This design was run with modified .lib files in place of the original ASAP7 PDK's. Gate delays, capacitances and power were changed (see the excerpt below), so these are not the results of the original ASAP7. The PDK's .lef, .gds and wire RC files are unchanged.

### src/rtl/mips_pkg.sv
// Shared MIPS pipeline constants: instruction field positions, widths and the bubble encoding.
package mips_pkg;

  localparam int unsigned DATA_WIDTH_DEF = 32;
  localparam int unsigned ADDR_WIDTH_DEF = 16;
  localparam logic [31:0] NOP_INSTR_DEF  = 32'h0000_0000;

  localparam int unsigned OPCODE_MSB = 31;
  localparam int unsigned OPCODE_LSB = 26;
  localparam int unsigned RS_MSB     = 25;
  localparam int unsigned RS_LSB     = 21;
  localparam int unsigned RT_MSB     = 20;
  localparam int unsigned RT_LSB     = 16;
  localparam int unsigned RD_MSB     = 15;
  localparam int unsigned RD_LSB     = 11;
  localparam int unsigned SHAMT_MSB  = 10;
  localparam int unsigned SHAMT_LSB  = 6;
  localparam int unsigned FUNCT_MSB  = 5;
  localparam int unsigned FUNCT_LSB  = 0;
  localparam int unsigned JIDX_MSB   = 25;
  localparam int unsigned JIDX_LSB   = 0;

endpackage

### src/rtl/instr_field_split.sv
// Combinational slicer of a 32-bit MIPS instruction into its R/I/J-format fields.
module instr_field_split
  import mips_pkg::*;
(
  input  logic [31:0] instr,
  output logic [5:0]  opcode,
  output logic [4:0]  rs,
  output logic [4:0]  rt,
  output logic [4:0]  rd,
  output logic [4:0]  shamt,
  output logic [5:0]  funct,
  output logic [25:0] jump_index
);

  assign opcode     = instr[OPCODE_MSB:OPCODE_LSB];
  assign rs         = instr[RS_MSB:RS_LSB];
  assign rt         = instr[RT_MSB:RT_LSB];
  assign rd         = instr[RD_MSB:RD_LSB];
  assign shamt      = instr[SHAMT_MSB:SHAMT_LSB];
  assign funct      = instr[FUNCT_MSB:FUNCT_LSB];
  assign jump_index = instr[JIDX_MSB:JIDX_LSB];

endmodule

### src/rtl/if_id_stage_reg.sv
// IF/ID pipeline register with valid/ready on both sides and a one-entry skid buffer,
// so in_ready is registered and never combinationally depends on out_ready.
module if_id_stage_reg
  import mips_pkg::*;
#(
  parameter int unsigned     DATA_WIDTH = DATA_WIDTH_DEF,
  parameter int unsigned     ADDR_WIDTH = ADDR_WIDTH_DEF,
  parameter logic [DATA_WIDTH-1:0] NOP_INSTR = NOP_INSTR_DEF
) (
  input  logic                  clk,
  input  logic                  rst,
  input  logic                  in_valid,
  output logic                  in_ready,
  input  logic [DATA_WIDTH-1:0] in_instr,
  input  logic [DATA_WIDTH-1:0] in_pc4,
  input  logic                  flush,
  output logic                  out_valid,
  input  logic                  out_ready,
  output logic [DATA_WIDTH-1:0] out_instr,
  output logic [DATA_WIDTH-1:0] out_pc4,
  output logic [5:0]            opcode,
  output logic [4:0]            rs,
  output logic [4:0]            rt,
  output logic [4:0]            rd,
  output logic [4:0]            shamt,
  output logic [5:0]            funct,
  output logic [ADDR_WIDTH-1:0] immediate,
  output logic [25:0]           jump_index
);

  logic [DATA_WIDTH-1:0] main_instr_q, main_pc4_q, skid_instr_q, skid_pc4_q;
  logic                  main_valid_q, skid_valid_q;
  logic                  accept, drain;

  assign in_ready  = ~skid_valid_q;
  assign accept    = in_valid & ~skid_valid_q;
  assign drain     = main_valid_q & out_ready;
  assign out_valid = main_valid_q;
  assign out_instr = main_instr_q;
  assign out_pc4   = main_pc4_q;

  always_ff @(posedge clk or posedge rst) begin
    if (rst) begin
      main_valid_q <= 1'b0;
      main_instr_q <= NOP_INSTR;
      main_pc4_q   <= '0;
      skid_valid_q <= 1'b0;
      skid_instr_q <= '0;
      skid_pc4_q   <= '0;
    end else if (flush) begin
      // Redirect: drop everything held or arriving; pc4 is deliberately left as-is.
      main_valid_q <= 1'b0;
      main_instr_q <= NOP_INSTR;
      skid_valid_q <= 1'b0;
    end else if (skid_valid_q) begin
      if (drain) begin
        main_instr_q <= skid_instr_q;
        main_pc4_q   <= skid_pc4_q;
        skid_valid_q <= 1'b0;
      end
    end else if (!main_valid_q || drain) begin
      if (accept) begin
        main_valid_q <= 1'b1;
        main_instr_q <= in_instr;
        main_pc4_q   <= in_pc4;
      end else if (main_valid_q) begin
        main_valid_q <= 1'b0;
        main_instr_q <= NOP_INSTR;
      end
    end else if (accept) begin
      skid_valid_q <= 1'b1;
      skid_instr_q <= in_instr;
      skid_pc4_q   <= in_pc4;
    end
  end

  instr_field_split u_split (
    .instr      (main_instr_q[31:0]),
    .opcode     (opcode),
    .rs         (rs),
    .rt         (rt),
    .rd         (rd),
    .shamt      (shamt),
    .funct      (funct),
    .jump_index (jump_index)
  );

  assign immediate = main_instr_q[ADDR_WIDTH-1:0];

endmodule
### config.mk
export PLATFORM = asap7
export DESIGN_NAME = if_id_stage_reg
export DESIGN_NICKNAME = d
export VERILOG_FILES = /design/src/rtl/mips_pkg.sv /design/src/rtl/instr_field_split.sv /design/src/rtl/if_id_stage_reg.sv
export SDC_FILE = /design/constraint.sdc
export NUM_CORES = 1
export LEC_CHECK = 0
export BC_NLDM_LIB_FILES = /design/modified/asap7sc7p5t_AO_RVT_FF_nldm_211120.lib /design/modified/asap7sc7p5t_INVBUF_RVT_FF_nldm_220122.lib /design/modified/asap7sc7p5t_OA_RVT_FF_nldm_211120.lib /design/modified/asap7sc7p5t_SIMPLE_RVT_FF_nldm_211120.lib /design/modified/asap7sc7p5t_SEQ_RVT_FF_nldm_220123.lib
export BUFFER_PORTS_ARGS = -buffer_cell BUFx4_ASAP7_75t_R
export CORE_MARGIN = 1
export CORE_UTILIZATION = 49
export CORNER = BC
export CTS_CLUSTER_SIZE = 10
export DETAILED_ROUTE_END_ITERATION = 6
export PLACE_DENSITY = 0.79
export SYNTH_ARGS = -nofsm -noshare
export SYNTH_HDL_FRONTEND = slang
export SYNTH_SLANG_ARGS = --single-unit
export TNS_END_PERCENT = 1
### constraint.sdc
# times in ps, capacitances in fF
create_clock -name clk -period 195 [get_ports clk]
set_input_delay 48.75 -clock clk [delete_from_list [all_inputs] [get_ports clk]]
set_output_delay 48.75 -clock clk [all_outputs]
set_load 5 [all_outputs]
### asap7_excerpts/config.mk
# From asap7/config.mk (excerpt)
# A value set with ?= is a default, which the design's own settings replace.
export DONT_USE_CELLS          = *x1p*_ASAP7* *xp*_ASAP7*
export DONT_USE_CELLS          += SDF* ICG*
export MIN_ROUTING_LAYER       ?= M2
export MIN_CLK_ROUTING_LAYER   ?= M4
export MAX_ROUTING_LAYER       ?= M7
### asap7_excerpts/tech.lef
# From asap7/lef/asap7_tech_1x_201209.lef (excerpt)
LAYER M2
  TYPE ROUTING ;
  DIRECTION HORIZONTAL ;
  WIDTH 0.018 ;
  PITCH 0.045 0.036 ;
END M2
LAYER M3
  TYPE ROUTING ;
  DIRECTION VERTICAL ;
  PITCH 0.036 ;
  WIDTH 0.018 ;
END M3
LAYER M4
  TYPE ROUTING ;
  DIRECTION HORIZONTAL ;
  PITCH 0.048 ;
  WIDTH 0.024 ;
END M4
LAYER M5
  TYPE ROUTING ;
  DIRECTION VERTICAL ;
  PITCH 0.048 ;
  WIDTH 0.024 ;
END M5
LAYER M6
  TYPE ROUTING ;
  DIRECTION HORIZONTAL ;
  PITCH 0.064 ;
  WIDTH 0.032 ;
END M6
LAYER M7
  TYPE ROUTING ;
  DIRECTION VERTICAL ;
  PITCH 0.064 ;
  WIDTH 0.032 ;
  TYPE ROUTING ;
  DIRECTION VERTICAL ;
END M7
# From asap7/lef/asap7sc7p5t_28_R_1x_220121a.lef (excerpt)
SITE asap7sc7p5t
  CLASS CORE ;
  SIZE 0.054 BY 0.270 ;
END asap7sc7p5t
### asap7_excerpts/setRC.tcl
# From asap7/setRC.tcl (excerpt)
# Resistance in kohm and capacitance in fF, per um of wire. Final timing uses extracted values instead.
set_layer_rc -layer M2 -resistance 4.62311E-02 -capacitance 1.84542E-01
set_layer_rc -layer M3 -resistance 3.63251E-02 -capacitance 1.53955E-01
set_layer_rc -layer M4 -resistance 2.03083E-02 -capacitance 1.89434E-01
set_layer_rc -layer M5 -resistance 1.93005E-02 -capacitance 1.71593E-01
set_layer_rc -layer M6 -resistance 1.18619E-02 -capacitance 1.76146E-01
set_layer_rc -layer M7 -resistance 1.25311E-02 -capacitance 1.47030E-01
set_wire_rc -signal -resistance 3.23151E-02 -capacitance 1.73323E-01
set_wire_rc -clock -resistance 5.13971E-02 -capacitance 1.44549E-01
### asap7_excerpts/modified/cells.lib
/* modified .lib (not the original values) */
/* An excerpt, not the whole library; the values are the modified ones that the flow read. Cells:
   for some kinds of gate, the type with the most total area after synthesis of the first run. It
   also covers part of the worst setup path after synthesis of the first run. Delay tables are given
   for some arcs of that path, cut to the rows and columns near its slews and loads. Of an arc's
   conditions, only those that set its delay on the path are kept. The other tables are samples, cut
   to their first index points. All files have the units and conditions of the first. Other cells,
   attributes and tables are omitted. */
/* /design/modified/asap7sc7p5t_AO_RVT_FF_nldm_211120.lib (modified) */
library (asap7sc7p5t_AO_RVT_FF_nldm_211120) {
  delay_model : table_lookup;
  capacitive_load_unit (1,ff);
  leakage_power_unit : "1pW";
  time_unit : "1ps";
  voltage_unit : "1V";
  nom_voltage : 0.77;
  lu_table_template (delay_template_7x7_x1) {
    variable_1 : input_net_transition;
    variable_2 : total_output_net_capacitance;
  }
  cell (AO221x1_ASAP7_75t_R) {
    area : 0.1458;
    leakage_power () {
      value : 131.202;
    }
    pin (Y) {
      direction : output;
      function : "(A1 * A2) + (B1 * B2) + (C)";
      timing () {
        related_pin : "A1";
        timing_sense : positive_unate;
        timing_type : combinational;
        cell_rise (delay_template_7x7_x1) {
          index_1 ("5, 10");
          index_2 ("0.72, 1.44, 2.88");
          values ( \
            "22.0839, 24.9179, 29.7882", \
            "23.5687, 26.4066, 31.2912" \
          );
        }
      }
    }
    pin (A1) {
      direction : input;
      capacitance : 0.48769;
      rise_capacitance : 0.480698;
      fall_capacitance : 0.48769;
    }
    pin (A2) {
      direction : input;
      capacitance : 0.455897;
      rise_capacitance : 0.453252;
      fall_capacitance : 0.455897;
    }
    pin (B1) {
      direction : input;
      capacitance : 0.530505;
      rise_capacitance : 0.530492;
      fall_capacitance : 0.530505;
    }
    pin (B2) {
      direction : input;
      capacitance : 0.499955;
      rise_capacitance : 0.499955;
      fall_capacitance : 0.495235;
    }
    pin (C) {
      direction : input;
      capacitance : 0.497003;
      rise_capacitance : 0.48982;
      fall_capacitance : 0.497003;
    }
  }
}
/* /design/modified/asap7sc7p5t_INVBUF_RVT_FF_nldm_220122.lib (modified) */
library (asap7sc7p5t_INVBUF_RVT_FF_nldm_211120) {
  lu_table_template (delay_template_7x7_x1) {
    variable_1 : input_net_transition;
    variable_2 : total_output_net_capacitance;
  }
  power_lut_template (power_template_7x7_x1) {
    variable_1 : input_transition_time;
    variable_2 : total_output_net_capacitance;
  }
  cell (BUFx2_ASAP7_75t_R) {
    area : 0.0729;
    leakage_power () {
      value : 153.952;
    }
    pin (Y) {
      direction : output;
      function : "A";
      timing () {
        related_pin : "A";
        timing_sense : positive_unate;
        timing_type : combinational;
        cell_fall (delay_template_7x7_x1) {
          index_1 ("10, 20, 40");
          index_2 ("2.88, 5.76, 11.52");
          values ( \
            "13.4512, 16.4044, 21.8175", \
            "15.8959, 18.8513, 24.2315", \
            "19.7054, 22.7615, 28.2124" \
          );
        }
      }
      internal_power () {
        related_pin : "A";
        rise_power (power_template_7x7_x1) {
          index_1 ("5, 10, 20");
          index_2 ("1.44, 2.88");
          values ( \
            "0.306418, 0.320401", \
            "0.297246, 0.309422", \
            "0.289458, 0.297965" \
          );
        }
      }
    }
    pin (A) {
      direction : input;
      capacitance : 0.461634;
      rise_capacitance : 0.461634;
      fall_capacitance : 0.461365;
    }
  }
  cell (INVx1_ASAP7_75t_R) {
    area : 0.04374;
    leakage_power () {
      value : 57.0784;
    }
    pin (Y) {
      direction : output;
      function : "!A";
      timing () {
        related_pin : "A";
        timing_sense : negative_unate;
        timing_type : combinational;
        cell_rise (delay_template_7x7_x1) {
          index_1 ("5, 10");
          index_2 ("0.72, 1.44, 2.88");
          values ( \
            "4.73622, 6.5371, 10.0635", \
            "6.08402, 8.07062, 11.5811" \
          );
        }
      }
    }
    pin (A) {
      direction : input;
      capacitance : 0.567484;
      rise_capacitance : 0.567453;
      fall_capacitance : 0.567484;
    }
  }
}
/* /design/modified/asap7sc7p5t_OA_RVT_FF_nldm_211120.lib (modified) */
library (asap7sc7p5t_OA_RVT_FF_nldm_211120) {
  lu_table_template (delay_template_7x7_x1) {
    variable_1 : input_net_transition;
    variable_2 : total_output_net_capacitance;
  }
  power_lut_template (power_template_7x7_x1) {
    variable_1 : input_transition_time;
    variable_2 : total_output_net_capacitance;
  }
  cell (OA21x2_ASAP7_75t_R) {
    area : 0.10206;
    leakage_power () {
      value : 313.741;
    }
    pin (Y) {
      direction : output;
      function : "(A1 * B) + (A2 * B)";
      timing () {
        related_pin : "B";
        timing_sense : positive_unate;
        timing_type : combinational;
        when : "(A1 * !A2)";
        cell_rise (delay_template_7x7_x1) {
          index_1 ("5, 10, 20");
          index_2 ("1.44, 2.88");
          values ( \
            "10.8678, 12.5769", \
            "11.4829, 13.191", \
            "12.6842, 14.3898" \
          );
        }
      }
      internal_power () {
        related_pin : "B";
        when : "(!A1 * A2)";
        rise_power (power_template_7x7_x1) {
          index_1 ("5, 10");
          index_2 ("1.44, 2.88");
          values ( \
            "0.187935, 0.196632", \
            "0.182828, 0.190948" \
          );
        }
      }
    }
    pin (A1) {
      direction : input;
      capacitance : 0.612173;
      rise_capacitance : 0.604019;
      fall_capacitance : 0.612173;
    }
    pin (A2) {
      direction : input;
      capacitance : 0.642005;
      rise_capacitance : 0.642005;
      fall_capacitance : 0.641937;
    }
    pin (B) {
      direction : input;
      capacitance : 0.629958;
      rise_capacitance : 0.629958;
      fall_capacitance : 0.622959;
    }
  }
}
/* /design/modified/asap7sc7p5t_SIMPLE_RVT_FF_nldm_211120.lib (modified) */
library (asap7sc7p5t_SIMPLE_RVT_FF_nldm_250407) {
  lu_table_template (delay_template_7x7) {
    variable_1 : input_net_transition;
    variable_2 : total_output_net_capacitance;
  }
  cell (AND2x2_ASAP7_75t_R) {
    area : 0.08748;
    cell_leakage_power : 180.037;
    leakage_power () {
      value : 180.037;
    }
    pin (Y) {
      direction : output;
      function : "(A * B)";
      timing () {
        related_pin : "A";
        timing_sense : positive_unate;
        timing_type : combinational;
        cell_rise (delay_template_7x7) {
          index_1 ("5, 10, 20");
          index_2 ("1.44, 2.88, 5.76");
          values ( \
            "15.0996, 17.6851, 22.1451", \
            "16.1074, 18.6905, 23.1446", \
            "17.9061, 20.5029, 24.9702" \
          );
        }
      }
    }
    pin (A) {
      direction : input;
      capacitance : 0.52594;
      rise_capacitance : 0.52594;
      fall_capacitance : 0.515439;
    }
    pin (B) {
      direction : input;
      capacitance : 0.53662;
      rise_capacitance : 0.535809;
      fall_capacitance : 0.53662;
    }
  }
  cell (NAND2x1_ASAP7_75t_R) {
    area : 0.08748;
    cell_leakage_power : 138.013;
    leakage_power () {
      value : 138.013;
    }
    pin (Y) {
      direction : output;
      function : "(!A) + (!B)";
      timing () {
        related_pin : "A";
        timing_sense : negative_unate;
        timing_type : combinational;
        cell_fall (delay_template_7x7) {
          index_1 ("5, 10, 20");
          index_2 ("2.88, 5.76");
          values ( \
            "7.37585, 11.6161", \
            "8.15118, 12.4144", \
            "9.45116, 13.8798" \
          );
        }
      }
    }
    pin (A) {
      direction : input;
      capacitance : 0.917133;
      rise_capacitance : 0.917133;
      fall_capacitance : 0.888513;
    }
    pin (B) {
      direction : input;
      capacitance : 0.918467;
      rise_capacitance : 0.917099;
      fall_capacitance : 0.918467;
    }
  }
  cell (NOR2x1_ASAP7_75t_R) {
    area : 0.08748;
    cell_leakage_power : 65.1395;
    leakage_power () {
      value : 65.1395;
    }
    pin (Y) {
      direction : output;
      function : "(!A * !B)";
      timing () {
        related_pin : "A";
        timing_sense : negative_unate;
        timing_type : combinational;
        cell_rise (delay_template_7x7) {
          index_1 ("5, 10, 20");
          index_2 ("0.72, 1.44");
          values ( \
            "6.86443, 8.7756", \
            "8.09743, 10.0696", \
            "9.68593, 12.0373" \
          );
        }
      }
    }
    pin (A) {
      direction : input;
      capacitance : 1.13302;
      rise_capacitance : 1.09486;
      fall_capacitance : 1.13302;
    }
    pin (B) {
      direction : input;
      capacitance : 1.14836;
      rise_capacitance : 1.14836;
      fall_capacitance : 1.14632;
    }
  }
  cell (OR4x1_ASAP7_75t_R) {
    area : 0.10206;
    cell_leakage_power : 195.31;
    leakage_power () {
      value : 195.31;
    }
    pin (Y) {
      direction : output;
      function : "(A) + (B) + (C) + (D)";
      timing () {
        related_pin : "D";
        timing_sense : positive_unate;
        timing_type : combinational;
        cell_fall (delay_template_7x7) {
          index_1 ("10, 20");
          index_2 ("0.72, 1.44");
          values ( \
            "23.9079, 26.5247", \
            "25.2785, 27.9025" \
          );
        }
      }
    }
    pin (A) {
      direction : input;
      capacitance : 0.65693;
      rise_capacitance : 0.65693;
      fall_capacitance : 0.65538;
    }
    pin (B) {
      direction : input;
      capacitance : 0.613645;
      rise_capacitance : 0.602144;
      fall_capacitance : 0.613645;
    }
    pin (C) {
      direction : input;
      capacitance : 0.612334;
      rise_capacitance : 0.599666;
      fall_capacitance : 0.612334;
    }
    pin (D) {
      direction : input;
      capacitance : 0.630443;
      rise_capacitance : 0.61667;
      fall_capacitance : 0.630443;
    }
  }
  cell (TIEHIx1_ASAP7_75t_R) {
    area : 0.04374;
    cell_leakage_power : 1.18484;
    leakage_power () {
      value : 1.18484;
    }
    pin (H) {
      direction : output;
      function : "1";
    }
  }
}
/* /design/modified/asap7sc7p5t_SEQ_RVT_FF_nldm_220123.lib (modified) */
library (asap7sc7p5t_SEQ_RVT_FF_nldm_220123) {
  lu_table_template (delay_template_7x7) {
    variable_1 : input_net_transition;
    variable_2 : total_output_net_capacitance;
  }
  power_lut_template (passive_power_template_7x1) {
    variable_1 : input_transition_time;
  }
  cell (DFFASRHQNx1_ASAP7_75t_R) {
    area : 0.37908;
    leakage_power () {
      value : 266.939;
    }
    pin (QN) {
      direction : output;
      function : "IQN";
      timing () {
        related_pin : "CLK";
        timing_sense : non_unate;
        timing_type : rising_edge;
        cell_rise (delay_template_7x7) {
          index_1 ("5, 10");
          index_2 ("5.76, 11.52");
          values ( \
            "40.8679, 52.8859", \
            "41.9819, 54.0269" \
          );
        }
      }
    }
    pin (CLK) {
      direction : input;
      capacitance : 0.362269;
      rise_capacitance : 0.362269;
      fall_capacitance : 0.36213;
      internal_power () {
        when : "(!D * !RESETN * !SETN * !QN)";
        rise_power (passive_power_template_7x1) {
          index_1 ("5, 10");
          values ( \
            "0.431505, 0.425261" \
          );
        }
      }
    }
    pin (D) {
      direction : input;
      capacitance : 0.448869;
      rise_capacitance : 0.448869;
      fall_capacitance : 0.446768;
    }
    pin (RESETN) {
      direction : input;
      capacitance : 0.578094;
      rise_capacitance : 0.578094;
      fall_capacitance : 0.576218;
    }
    pin (SETN) {
      direction : input;
      capacitance : 0.838411;
      rise_capacitance : 0.836719;
      fall_capacitance : 0.838411;
    }
    ff (IQN,IQNN) {
      clear : "!SETN";
      clocked_on : "CLK";
      next_state : "!D";
      preset : "!RESETN";
    }
  }
}
The following results are with the modified .lib, not the original.
Use of the excerpt's cells after synthesis of the first run
{"lib_cell": "DFFASRHQNx1", "n": 130, "area_um2": 49.280}
{"lib_cell": "OA21x2", "n": 98, "area_um2": 10.002}
{"lib_cell": "BUFx2", "n": 113, "area_um2": 8.238}
{"lib_cell": "NAND2x1", "n": 66, "area_um2": 5.774}
{"lib_cell": "AO221x1", "n": 32, "area_um2": 4.666}
{"lib_cell": "INVx1", "n": 100, "area_um2": 4.374}
{"lib_cell": "OR4x1", "n": 33, "area_um2": 3.368}
{"lib_cell": "NOR2x1", "n": 35, "area_um2": 3.062}
{"lib_cell": "AND2x2", "n": 32, "area_um2": 2.799}
{"lib_cell": "TIEHIx1", "n": 1, "area_um2": 0.044}
{"lib_cell": "other types (8)", "n": 46, "area_um2": 5.351}
{"lib_cell": "all cells", "n": 686, "area_um2": 96.957}

Slew, load and delay along the worst setup path after synthesis of the first run
No wires, ideal clock.
{"block": "synth_launch", "path_kind": "register -> register", "launch_clock_arrival_ps": 0.0}
{"lib_cell": "DFFASRHQNx1", "arc": "CLK -> QN", "edge_in_out": "rise -> rise", "input_transition_ps": 0.0, "fanout": 2, "output_load_fF": 6.07, "cell_delay_ps": 40.4}
{"lib_cell": "BUFx6f", "arc": "A -> Y", "edge_in_out": "rise -> rise", "input_transition_ps": 33.3, "fanout": 7, "output_load_fF": 5.22, "cell_delay_ps": 14.8}
{"lib_cell": "NAND2x1", "arc": "A -> Y", "edge_in_out": "rise -> fall", "input_transition_ps": 7.3, "fanout": 3, "output_load_fF": 2.93, "cell_delay_ps": 7.8}
{"lib_cell": "OR4x1", "arc": "D -> Y", "edge_in_out": "fall -> fall", "input_transition_ps": 11.6, "fanout": 2, "output_load_fF": 0.92, "cell_delay_ps": 24.9}
{"lib_cell": "BUFx2", "arc": "A -> Y", "edge_in_out": "fall -> fall", "input_transition_ps": 10.0, "fanout": 10, "output_load_fF": 4.61, "cell_delay_ps": 15.2}
{"lib_cell": "BUFx2", "arc": "A -> Y", "edge_in_out": "fall -> fall", "input_transition_ps": 11.4, "fanout": 10, "output_load_fF": 9.18, "cell_delay_ps": 20.0}
{"lib_cell": "NAND2x1", "arc": "B -> Y", "edge_in_out": "fall -> rise", "input_transition_ps": 19.9, "fanout": 1, "output_load_fF": 0.63, "cell_delay_ps": 7.1}
{"lib_cell": "OA21x2", "arc": "B -> Y", "edge_in_out": "rise -> rise", "input_transition_ps": 7.9, "fanout": 1, "output_load_fF": 0.45, "cell_delay_ps": 10.0}
{"block": "synth_capture", "t_arrival_ps": 140.2, "required_ps": 184.5, "setup_slack_ps": 44.3}

The following results are with the modified .lib, not the original.
==> results of run 1 <==
[worst max path at each step]
stage,to,cells past startpoint,from,slack (ps)
2_1_floorplan,skid_instr_q[0],7,skid_valid_q,44
3_3_place_gp,skid_pc4_q[22],6,in_valid,32
3_5_place_dp,skid_pc4_q[22],6,in_valid,31
4_1_cts,out_valid,2,out_valid,33
5_1_grt,out_valid,2,out_valid,28
6_report,out_valid,2,out_valid,33
[cell type report]
class | instances | area, um^2
repair buffers | 225 | 23.12
tie cells | 130 | 5.686
multi-input cells | 336 | 34.23
clock buffers | 20 | 3.893
flip-flops and latches | 130 | 49.28
inverters | 101 | 4.461
well taps | 102 | 2.974
clock inverters | 12 | 0.9185
fillers | 959 | 68.76
[synthesized netlist by cell type]
| master | number | area, um^2 |
|---|---|---|
| AND2x2 | 32 | 2.799 |
| AND3x1 | 1 | 0.08748 |
| AO21x1 | 4 | 0.3499 |
| AO221x1 | 32 | 4.666 |
| AOI211x1 | 1 | 0.1750 |
| AOI21x1 | 1 | 0.1166 |
| BUFx2 | 113 | 8.238 |
| BUFx6f | 5 | 0.7290 |
| DFFASRHQNx1 | 130 | 49.28 |
| INVx1 | 100 | 4.374 |
| INVx3 | 1 | 0.07290 |
| NAND2x1 | 66 | 5.774 |
| NOR2x1 | 35 | 3.062 |
| OA21x2 | 98 | 10.00 |
| OAI21x1 | 32 | 3.732 |
| OR2x2 | 1 | 0.08748 |
| OR4x1 | 33 | 3.368 |
| TIEHIx1 | 1 | 0.04374 |
[flip-flops by register name, indices dropped and copies added, names as in the netlist]
name	count
out_instr	32
skid_pc4_q	32
out_pc4	32
skid_valid_q	1
out_valid	1
skid_instr_q	32
[power breakdown]
| part | internal, W | leakage (nW) | switching, W |
|---|---|---|---|
| clock | 0.000791 | 7.60 | 0.000346 |
| sequential | 0.00156 | 21.7 | 0.000142 |
| combinational | 0.000752 | 84.4 | 0.000643 |
[stage by stage]
step                      utilization  instances  area [um^2]  total power [W]
after floorplan                     -        815        102.6         0.002686
after global placement         0.6195       1024        119.8         0.003105
after detailed placement       0.6195       1024        119.8         0.003118
after CTS                      0.6443       1056        124.6         0.004254
after global routing           0.6443       1056        124.6         0.004341
final                          0.6443       1056        124.6         0.004238
[per-layer routing]
layer,vias up,track usage,part of all wire
M1,2529,-,-
M2,3738,0.2265,0.37
M3,509,0.1714,0.45
M4,123,0.03223,0.12
M5,0,0.03923,0.057
M6,0,0,0
M7,-,0,0
[logic make-up after synthesis]
logic type             share of synthesized area
buffers and inverters                     0.1383
AO/OA/AOI/OAI                             0.1964
flip-flops                                0.5083
other                                  0.0004511
AND/OR/NAND/NOR                           0.1565
==> results.md, run 1 <==
* RSZ-0062 raised after global routing: false
* Endpoint class of the critical path: output port
* DR DRC count at 0
* Num ports at 209
* Slew HR at 0.6571
* Setup WS pre-CTS at between 30 and 40 ps
* DR vias at 6899
* DIE AREA at 258.1 um^2
* Antenna Nets Post-Route at 0
* Root Driver: BUFx4
* First-pass GRT wire length at 3206 um
* Worst-case clock buffer depth at 2
* Largest net degree at the start of global routing at 75
* Critical-path cell list: INVx3 > BUFx4
* Final nets at 1010
* Yosys warns at 1
* Max Cap Viol at 0
* Hold WS at 20.32 ps
* Worst R2R End: skid_pc4_q[14]
* Setup ws final at 33.37 ps
* Pwr Density at 34020 nW/um^2
* Final TNS setup at 0 ps
* Starting Density at 0.5015
* Synth-to-Final Area Change at 28.48%
* CTS tree: built
* Leading cell type in the layout, fill and taps excluded: BUFx4
* CP max stage cell: DFFASRHQNx1
* Distinct cells, synth at 18
* Crit Path Max Fanout at 7
* Synth Cell Area at slightly below 100 um^2
* Fmax at 6187 MHz
* Syn Inst Count at 686
* CTS resizes at 0
* Worst Path Arrival at between 100 and 150 ps
* Global-route usage over all layers at 0.09445
* WL per Instance at 1.881 um
* FF+latch count, synth at 130
* Layout cell share with drive strength beyond 1 at 0.4099
* Routed M4 length at around 240 um
* Die height at 16.07 um
* Critical path's largest stage delay at 42 ps
* Syn_area_per_cell at 0.1413 um^2
* Delay-heaviest family, CP: flip-flops
* WP buf/inv at 2
* Worst Hold Launch: in_instr[30]
* Remaining Overflow, GRT at 0
* Status: complete, no violations
* Clk Latency, worst-skew pair at 43 ps
* Cell row count at 51
* Final WL at 1986 um
* Hold Buf Count CTS at 0
* RePlAce Congestion at 0.5537
* Final hold violations at 0
* Post-CTS setup buffers at 0
* Slew at the pin with the worst max-slew slack at 109.7 ps
* Worst hold path endpoint: skid_instr_q[30]
* R2r setup slk at 35 ps
* Detailed placement HPWL at 1406 um
* Drt pass-1 iters at 4
* Reg clk slew, reported paths at 8 ps
* R2r worst-path depth at 5
* Vias in the first global route at 6411
* WS Path Type: flop to output port
* 1st-iter DRT viols at 132
* Die X at 16.07 um
* Core Box Area at 193.3 um^2
* Final setup fails at 0
* Critical R2R Launch: skid_valid_q
* Final Max Slew Viols at 0
* Hold depth at 2
* Htree depth at 4
* # diodes at 0
* Layout Skew at 2.519 ps
* M2 WL at 736 um
* CTS Buf Count at 17
* Commonest non-fill, non-tap cells in the layout: BUFx4 (209), DFFASRHQNx1 (130), TIEHIx1 (130)
* Req. time, crit path at ~150 ps
* IO Port Bufs at 208
* Worst Hold Class: input port to flop
* Num Clock Sinks at 130
* Leakage Power at 113.7 nW
* Sequential-to-total area share from yosys stat at 0.5083
* M3 wire length at between 800 and 900 um
* Setup crit start kind: flop
* Via/cell ratio at 6.533
* Min Clock Period, post-route at ~160 ps
* Crit share post-route at 0.8289
* Max VDD drop at 11.35 mV
No activity file was read; power rests on OpenSTA's default activity.
==> run 2, diff against run 1 <==
- CORE_UTILIZATION: 49 -> 50
- PLACE_DENSITY: 0.79 -> 0.77
- clock period: 195 -> 160 ps (I/O delays scaled with it)
The following results are with the modified .lib, not the original.
==> run 2 against run 1 <==
Clock-buffer cell count up 2. Non-clock buffer count up 19. Global-route usage up 0.13 points. Design area up 1.8%. Largest cell class unchanged. Critical path depth up 1.
==> results.md, run 2 (synthesized netlist as in run 1, its figures left out) <==
* CP max stage cell: DFFASRHQNx1
* Critical path's largest stage delay at 30 ps (-13 ps)
* Worst Path Arrival at 110 ps (-3 ps)
* Leading cell type in the layout, fill and taps excluded: BUFx4
* Slew HR at 0.8190 (+0.1619)
* M4 usage at 0.03929 (+0.007058)
* Layout cell share with drive strength beyond 1 at 0.4214 (+0.01152)
* Crit Path Max Fanout at 6 (-1)
* Commonest non-fill, non-tap cells in the layout: BUFx4 (209), DFFASRHQNx1 (130), TIEHIx1 (130)
* Vias in the first global route at 6392 (-0.30%)
* M3 Use GR at 0.1770 (+0.005693)
* Design area at 126.8 um^2 (+1.8%)
* # diodes at 0 (unchanged)
* Layout Skew at 2.300 ps (-0.2194 ps)
* Slew at the pin with the worst max-slew slack at 57.92 ps (-51.80 ps)
* Cell row count at 51 (unchanged)
* Fmax at between 6000 and 7000 MHz
* RSZ-0062 raised after global routing: false
* Final Max Slew Viols at 0 (unchanged)
* Leakage Power at 120.1 nW (+5.6%)
* Endpoint class of the critical path: output port
* Reg clk slew, reported paths at 8 ps (about the same)
* Critical-path cell list: BUFx3 > INVx3 > BUFx4
* Die height at 15.93 um (-0.88%)
* R2r worst-path depth at 5 (unchanged)
* Min Clock Period, post-route at 150.3 ps
* Clk Latency, worst-skew pair at 42 ps (about the same)
* RePlAce Congestion at 0.5483 (-0.98%)
* Final setup fails at 0 (unchanged)
* WS Path Type: flop to output port
* Final WL at 1950 um (-1.8%)
* Largest net degree at the start of global routing at 39 (-48%)
* Max Cap Viol at 0 (unchanged)
* Root Driver: BUFx4
* Area post-placement at 121.9 um^2 (+1.8%)
* Worst Hold Class: input port to async pin
* Remaining Overflow, GRT at 0 (unchanged)
* Core Box Area at 191.1 um^2 (-1.2%)
* Via/cell ratio at 6.401 (-2.0%)
* Num Clock Sinks at 130 (unchanged)
* Hold Buf Count CTS at 0 (unchanged)
* Drt pass-1 iters at 4 (unchanged)
* Synth-to-Final Area Change at 30.77%
* Layer with the highest usage: M2
* DR vias at 6881 (-0.26%)
* Num ports at 209 (unchanged)
* GR Util M2 at 0.2208 (-0.005719)
* Starting Density at 0.5074 (+0.005855)
* Die X at 15.93 um (-0.88%)
* DIE AREA at 253.6 um^2 (-1.7%)
* Pwr Density at 40470 nW/um^2 (+19%)
* DR DRC count at 0 (unchanged)
* Final TNS setup at 0 ps (unchanged)
* Final hold violations at 0 (unchanged)
* Max VDD drop at 11.26 mV (-0.77%)
* Status: complete, no violations
* Setup crit start kind: flop
* Final nets at 1029 (+1.9%)
* Detailed placement HPWL at 1466 um (+4.3%)
* Global-route usage over all layers at 0.09573 (+0.001274)
* 1st-iter DRT viols at 199 (+51%)
* First-pass GRT wire length at 3123 um (-2.6%)
* IO Port Bufs at 208 (unchanged)
* CTS Buf Count at 17 (unchanged)
* Antenna Nets Post-Route at 0 (unchanged)
* Req. time, crit path at 120 ps (-26 ps)
* Htree depth at 4 (unchanged)
* CTS tree: built
* Crit share post-route at 0.9392
* Worst-case clock buffer depth at 2 (unchanged)
* WL per Instance at 1.814 um (-3.5%)
run 2: metrics by stage:
step                      hold WS, ps  setup WS (ps)    util  total power (W)  cells
final                           8.744          9.723  0.6635         0.005131   1075
after global routing            7.268          4.786  0.6635         0.005257   1075
after CTS                       7.737          7.324  0.6622         0.005148   1073
after detailed placement        26.15          12.38  0.6381         0.003819   1041
after global placement          25.95          12.83  0.6381         0.003806   1041
after floorplan                 25.39          9.283       -         0.003274    815
run 2: final cells by class:
type,count,area [um^2]
repair buffers,244,25.54
inverters,101,4.461
fillers,985,64.31
clock inverters,10,0.6707
flip-flops and latches,130,49.28
multi-input cells,336,34.23
well taps,102,2.974
clock buffers,22,3.937
tie cells,130,5.686
run 2: critical path: cells and delay by family, from the launching register on:
kind,cells,cell delay (ps)
buffers and inverters,3,38
flip-flops,1,30
run 2: path summary, 6_finish.rpt:
check                              from             end  slack, ps
setup / recovery              out_valid       out_valid         10
hold / removal                      rst      out_pc4[8]          9
max in group asynchronous           rst  skid_pc4_q[26]        107
min in group clk              in_pc4[6]   skid_pc4_q[6]         12
setup reg to reg           skid_valid_q     out_pc4[11]         12
hold reg to reg             out_pc4[23]     out_pc4[23]         26
run 2: what timing repair did:
action | CTS | global route
setup buffers | 0 | 2
resized for setup | 0 | 0
hold endpoints to repair | 0 | 0
endpoints found under the setup margin | 0 | 6
run 2: report_power, final:
part | internal [W] | leakage, nW | switching (W) | total [W]
clock network | 0.000938 | 7.19 | 0.000390 | 0.00133
logic | 0.000937 | 91.2 | 0.000788 | 0.00173
registers | 0.00191 | 21.7 | 0.000170 | 0.00208
run 2: per-layer routing:
layer  wire length, um  share of wire  vias up
M4                 250           0.13      123
M1                   -              -     2567
M7                   0              0        -
M5                 109          0.056        2
M6                   0              0        0
M2                 712           0.37     3700
M3                 876           0.45      489
==> run 3, diff against run 2 <==
- PLACE_DENSITY: 0.77 -> 0.89
- SETUP_SLACK_MARGIN: default -> 20.0
The following results are with the modified .lib, not the original.
==> run 3 against run 2 <==
Combinational power barely moved. Design area increased by 1.5%. Critical path depth increased by 6. Clock power is essentially flat. Non-clock buffer count up 11.
==> results.md, run 3 (synthesized netlist as in run 1, its figures left out) <==
* Flop pwr share at 0.406 (about the same)
* Commonest non-fill, non-tap cells in the layout: BUFx4 (208), DFFASRHQNx1 (130), TIEHIx1 (130)
* CTS Buf Count at 17 (unchanged)
* Final hold violations at 0 (unchanged)
* Num ports at 209 (unchanged)
* Worst Hold Class: input port to async pin
* Drt pass-1 iters at 5 (+1)
* Starting Density at 0.5074 (unchanged)
* Pwr Density at 39960 nW/um^2 (-1.2%)
* Num Clock Sinks at 130 (unchanged)
* Via/cell ratio at 6.524 (+1.9%)
* Most frequent CP cell: BUFx6f
* Worst-case clock buffer depth at 2 (unchanged)
* Die X at 15.93 um (unchanged)
* Crit Path Max Fanout at 18 (+12)
* Final TNS setup at 0 ps (unchanged)
* WS Path Type: flop to flop
* Htree depth at 4 (unchanged)
* Reg clk slew, reported paths at 8 ps (about the same)
* Storage element area at 49.28 um^2 (unchanged)
* Min Clock Period, post-route at 151.6 ps (+1.359 ps)
* Fmax at 6595 MHz (-0.90%)
* Core Box Area at 191.1 um^2 (unchanged)
* Placed insts at 1036 (-0.48%)
* Layout cell share with drive strength beyond 1 at 0.4339 (+0.01257)
* Synth-to-Final Area Change at 32.77%
* M3 Use GR at 0.1987 (+0.02162)
* Fill cells at 900 (-8.6%)
* DR DRC count at 0 (unchanged)
* M4 usage at 0.03755 (-0.001736)
* Post-layout power at 0.005144 W (+0.26%)
* Final std cells w/o fill at 1086 (+1.0%)
* Switching power share of the total at 0.2717 (+0.008773)
* # diodes at 0 (unchanged)
* RSZ-0062 raised after global routing: true
* Endpoint class of the critical path: flop
* Antenna Nets Post-Route at 0 (unchanged)
* Cell row count at 51 (unchanged)
* Final WL at 2112 um (+8.3%)
* CTS tree: built
* Final setup fails at 0 (unchanged)
* Vias in the first global route at 6722 (+5.2%)
* Clk network pwr share at 0.254 (-0.005)
* Max Cap Viol at 0 (unchanged)
* Final nets at 1040 (+1.1%)
* Remaining Overflow, GRT at 0 (unchanged)
* RePlAce Congestion at 0.5535 (+0.95%)
* Crit share post-route at 0.9477 (+0.008492)
* Leakage Power at 126.3 nW (+5.1%)
* Die height at 15.93 um (unchanged)
* Global-route usage over all layers at 0.09936 (+0.003637)
* 1st-iter DRT viols at 197 (-1.0%)
* Detailed placement HPWL at 1508 um (+2.9%)
* Max VDD drop at 12.14 mV (+7.8%)
* Hold Buf Count CTS at 0 (unchanged)
* Slew HR at 0.7921 (-0.02696)
* CP max stage cell: DFFASRHQNx1
* Root Driver: BUFx4
* Leading cell type in the layout, fill and taps excluded: BUFx4
* Layer with the highest usage: M2
* Setup crit start kind: flop
* Critical-path cell list: BUFx3 > BUFx6f > NAND2x1 > OR4x2 > BUFx6f > BUFx6f > BUFx12f > NAND2x1 > OA21x2
* Largest net degree at the start of global routing at 41 (+5.1%)
* Critical path's largest stage delay at 30 ps (about the same)
* P_int at 0.003747 W (-0.93%)
* Multi-input logic area at 34.53 um^2 (+0.85%)
* DR vias at 7085 (+3.0%)
* Clk Latency, worst-skew pair at 42 ps (about the same)
* GR Util M2 at 0.2099 (-0.01084)
* Hold WS at 10.99 ps (+2.243 ps)
* Req. time, crit path at 191 ps (+71 ps)
* Status: complete, no violations
* Slew at the pin with the worst max-slew slack at 66.54 ps (+8.626 ps)
* Switching pwr at 0.001397 W (+3.6%)
* IO Port Bufs at 208 (unchanged)
* Final Max Slew Viols at 0 (unchanged)
* Worst Path Arrival at 183 ps (+73 ps)
* Layout Skew at 2.195 ps (-0.1052 ps)
* Gate power share at 0.340 (+0.004)
* DIE AREA at 253.6 um^2 (unchanged)
* First-pass GRT wire length at 3239 um (+3.7%)
* WL per Instance at 1.945 um (+7.2%)
==> run 3: worst paths after layout <==
path | startpoint | end | slack [ps] | cells past startpoint
setup / recovery | skid_valid_q | skid_instr_q[30] | 8 | 9
hold reg to reg | out_pc4[26] | out_pc4[26] | 26 | 1
hold / removal | rst | skid_instr_q[3] | 11 | 2
min in group clk | flush | out_valid | 12 | 2
setup reg to reg | skid_valid_q | skid_instr_q[30] | 8 | 9
max in group asynchronous | rst | skid_instr_q[23] | 105 | 3
==> run 3: power groups by stage <==
stage | registers [W] | logic (W) | clock network, W
5_1_grt | 0.00210 | 0.00181 | 0.00135
2_1_floorplan | 0.00208 | 0.00120 | 0
6_report | 0.00209 | 0.00175 | 0.00131
3_3_place_gp | 0.00209 | 0.00171 | 0
3_5_place_dp | 0.00210 | 0.00172 | 0
4_1_cts | 0.00208 | 0.00174 | 0.00131
==> run 3: critical path, delay by kind of cell (launching register included) <==
kind | cells | cell delay, ps
and+or+nand+nor | 3 | 42
DFF | 1 | 30
buffers and inverters | 5 | 51
AOI/OAI and AO/OA | 1 | 10
==> run 3: what timing repair did <==
| action | 4_1_cts | 5_1_grt |
|---|---|---|
| pin swaps | 0 | 2 |
| setup buffers | 5 | 9 |
| gates cloned | 0 | 4 |
| resized for setup | 5 | 16 |
| setup endpoints to repair | 123 | 262 |
==> run 3: area by class of cell <==
cell class | instances | share of cell area
Clock inverter | 14 | 0.007702
Tie cell | 130 | 0.04417
Clock buffer | 18 | 0.02752
Sequential cell | 130 | 0.3828
Multi-Input combinational cell | 336 | 0.2682
Inverter | 101 | 0.03477
Tap cell | 102 | 0.02311
Timing Repair Buffer | 255 | 0.2117
==> run 3: per-stage QoR <==
step / area, um^2 / worst slack, ps / utilization
after global routing: 128.7 / 6.786 / 0.6736
after detailed placement: 121.4 / 12.65 / 0.6352
after global placement: 121.4 / 14.20 / 0.6352
after floorplan: 102.6 / 9.283 / -
final: 128.7 / 8.364 / 0.6736
after CTS: 126.7 / 15.56 / 0.6628
==> run 3: per-layer routing <==
metal	up-vias	wire, um
M1	2589	-
M2	3803	674
M3	561	1025
M4	132	265
M5	0	146
M6	0	0
M7	-	0
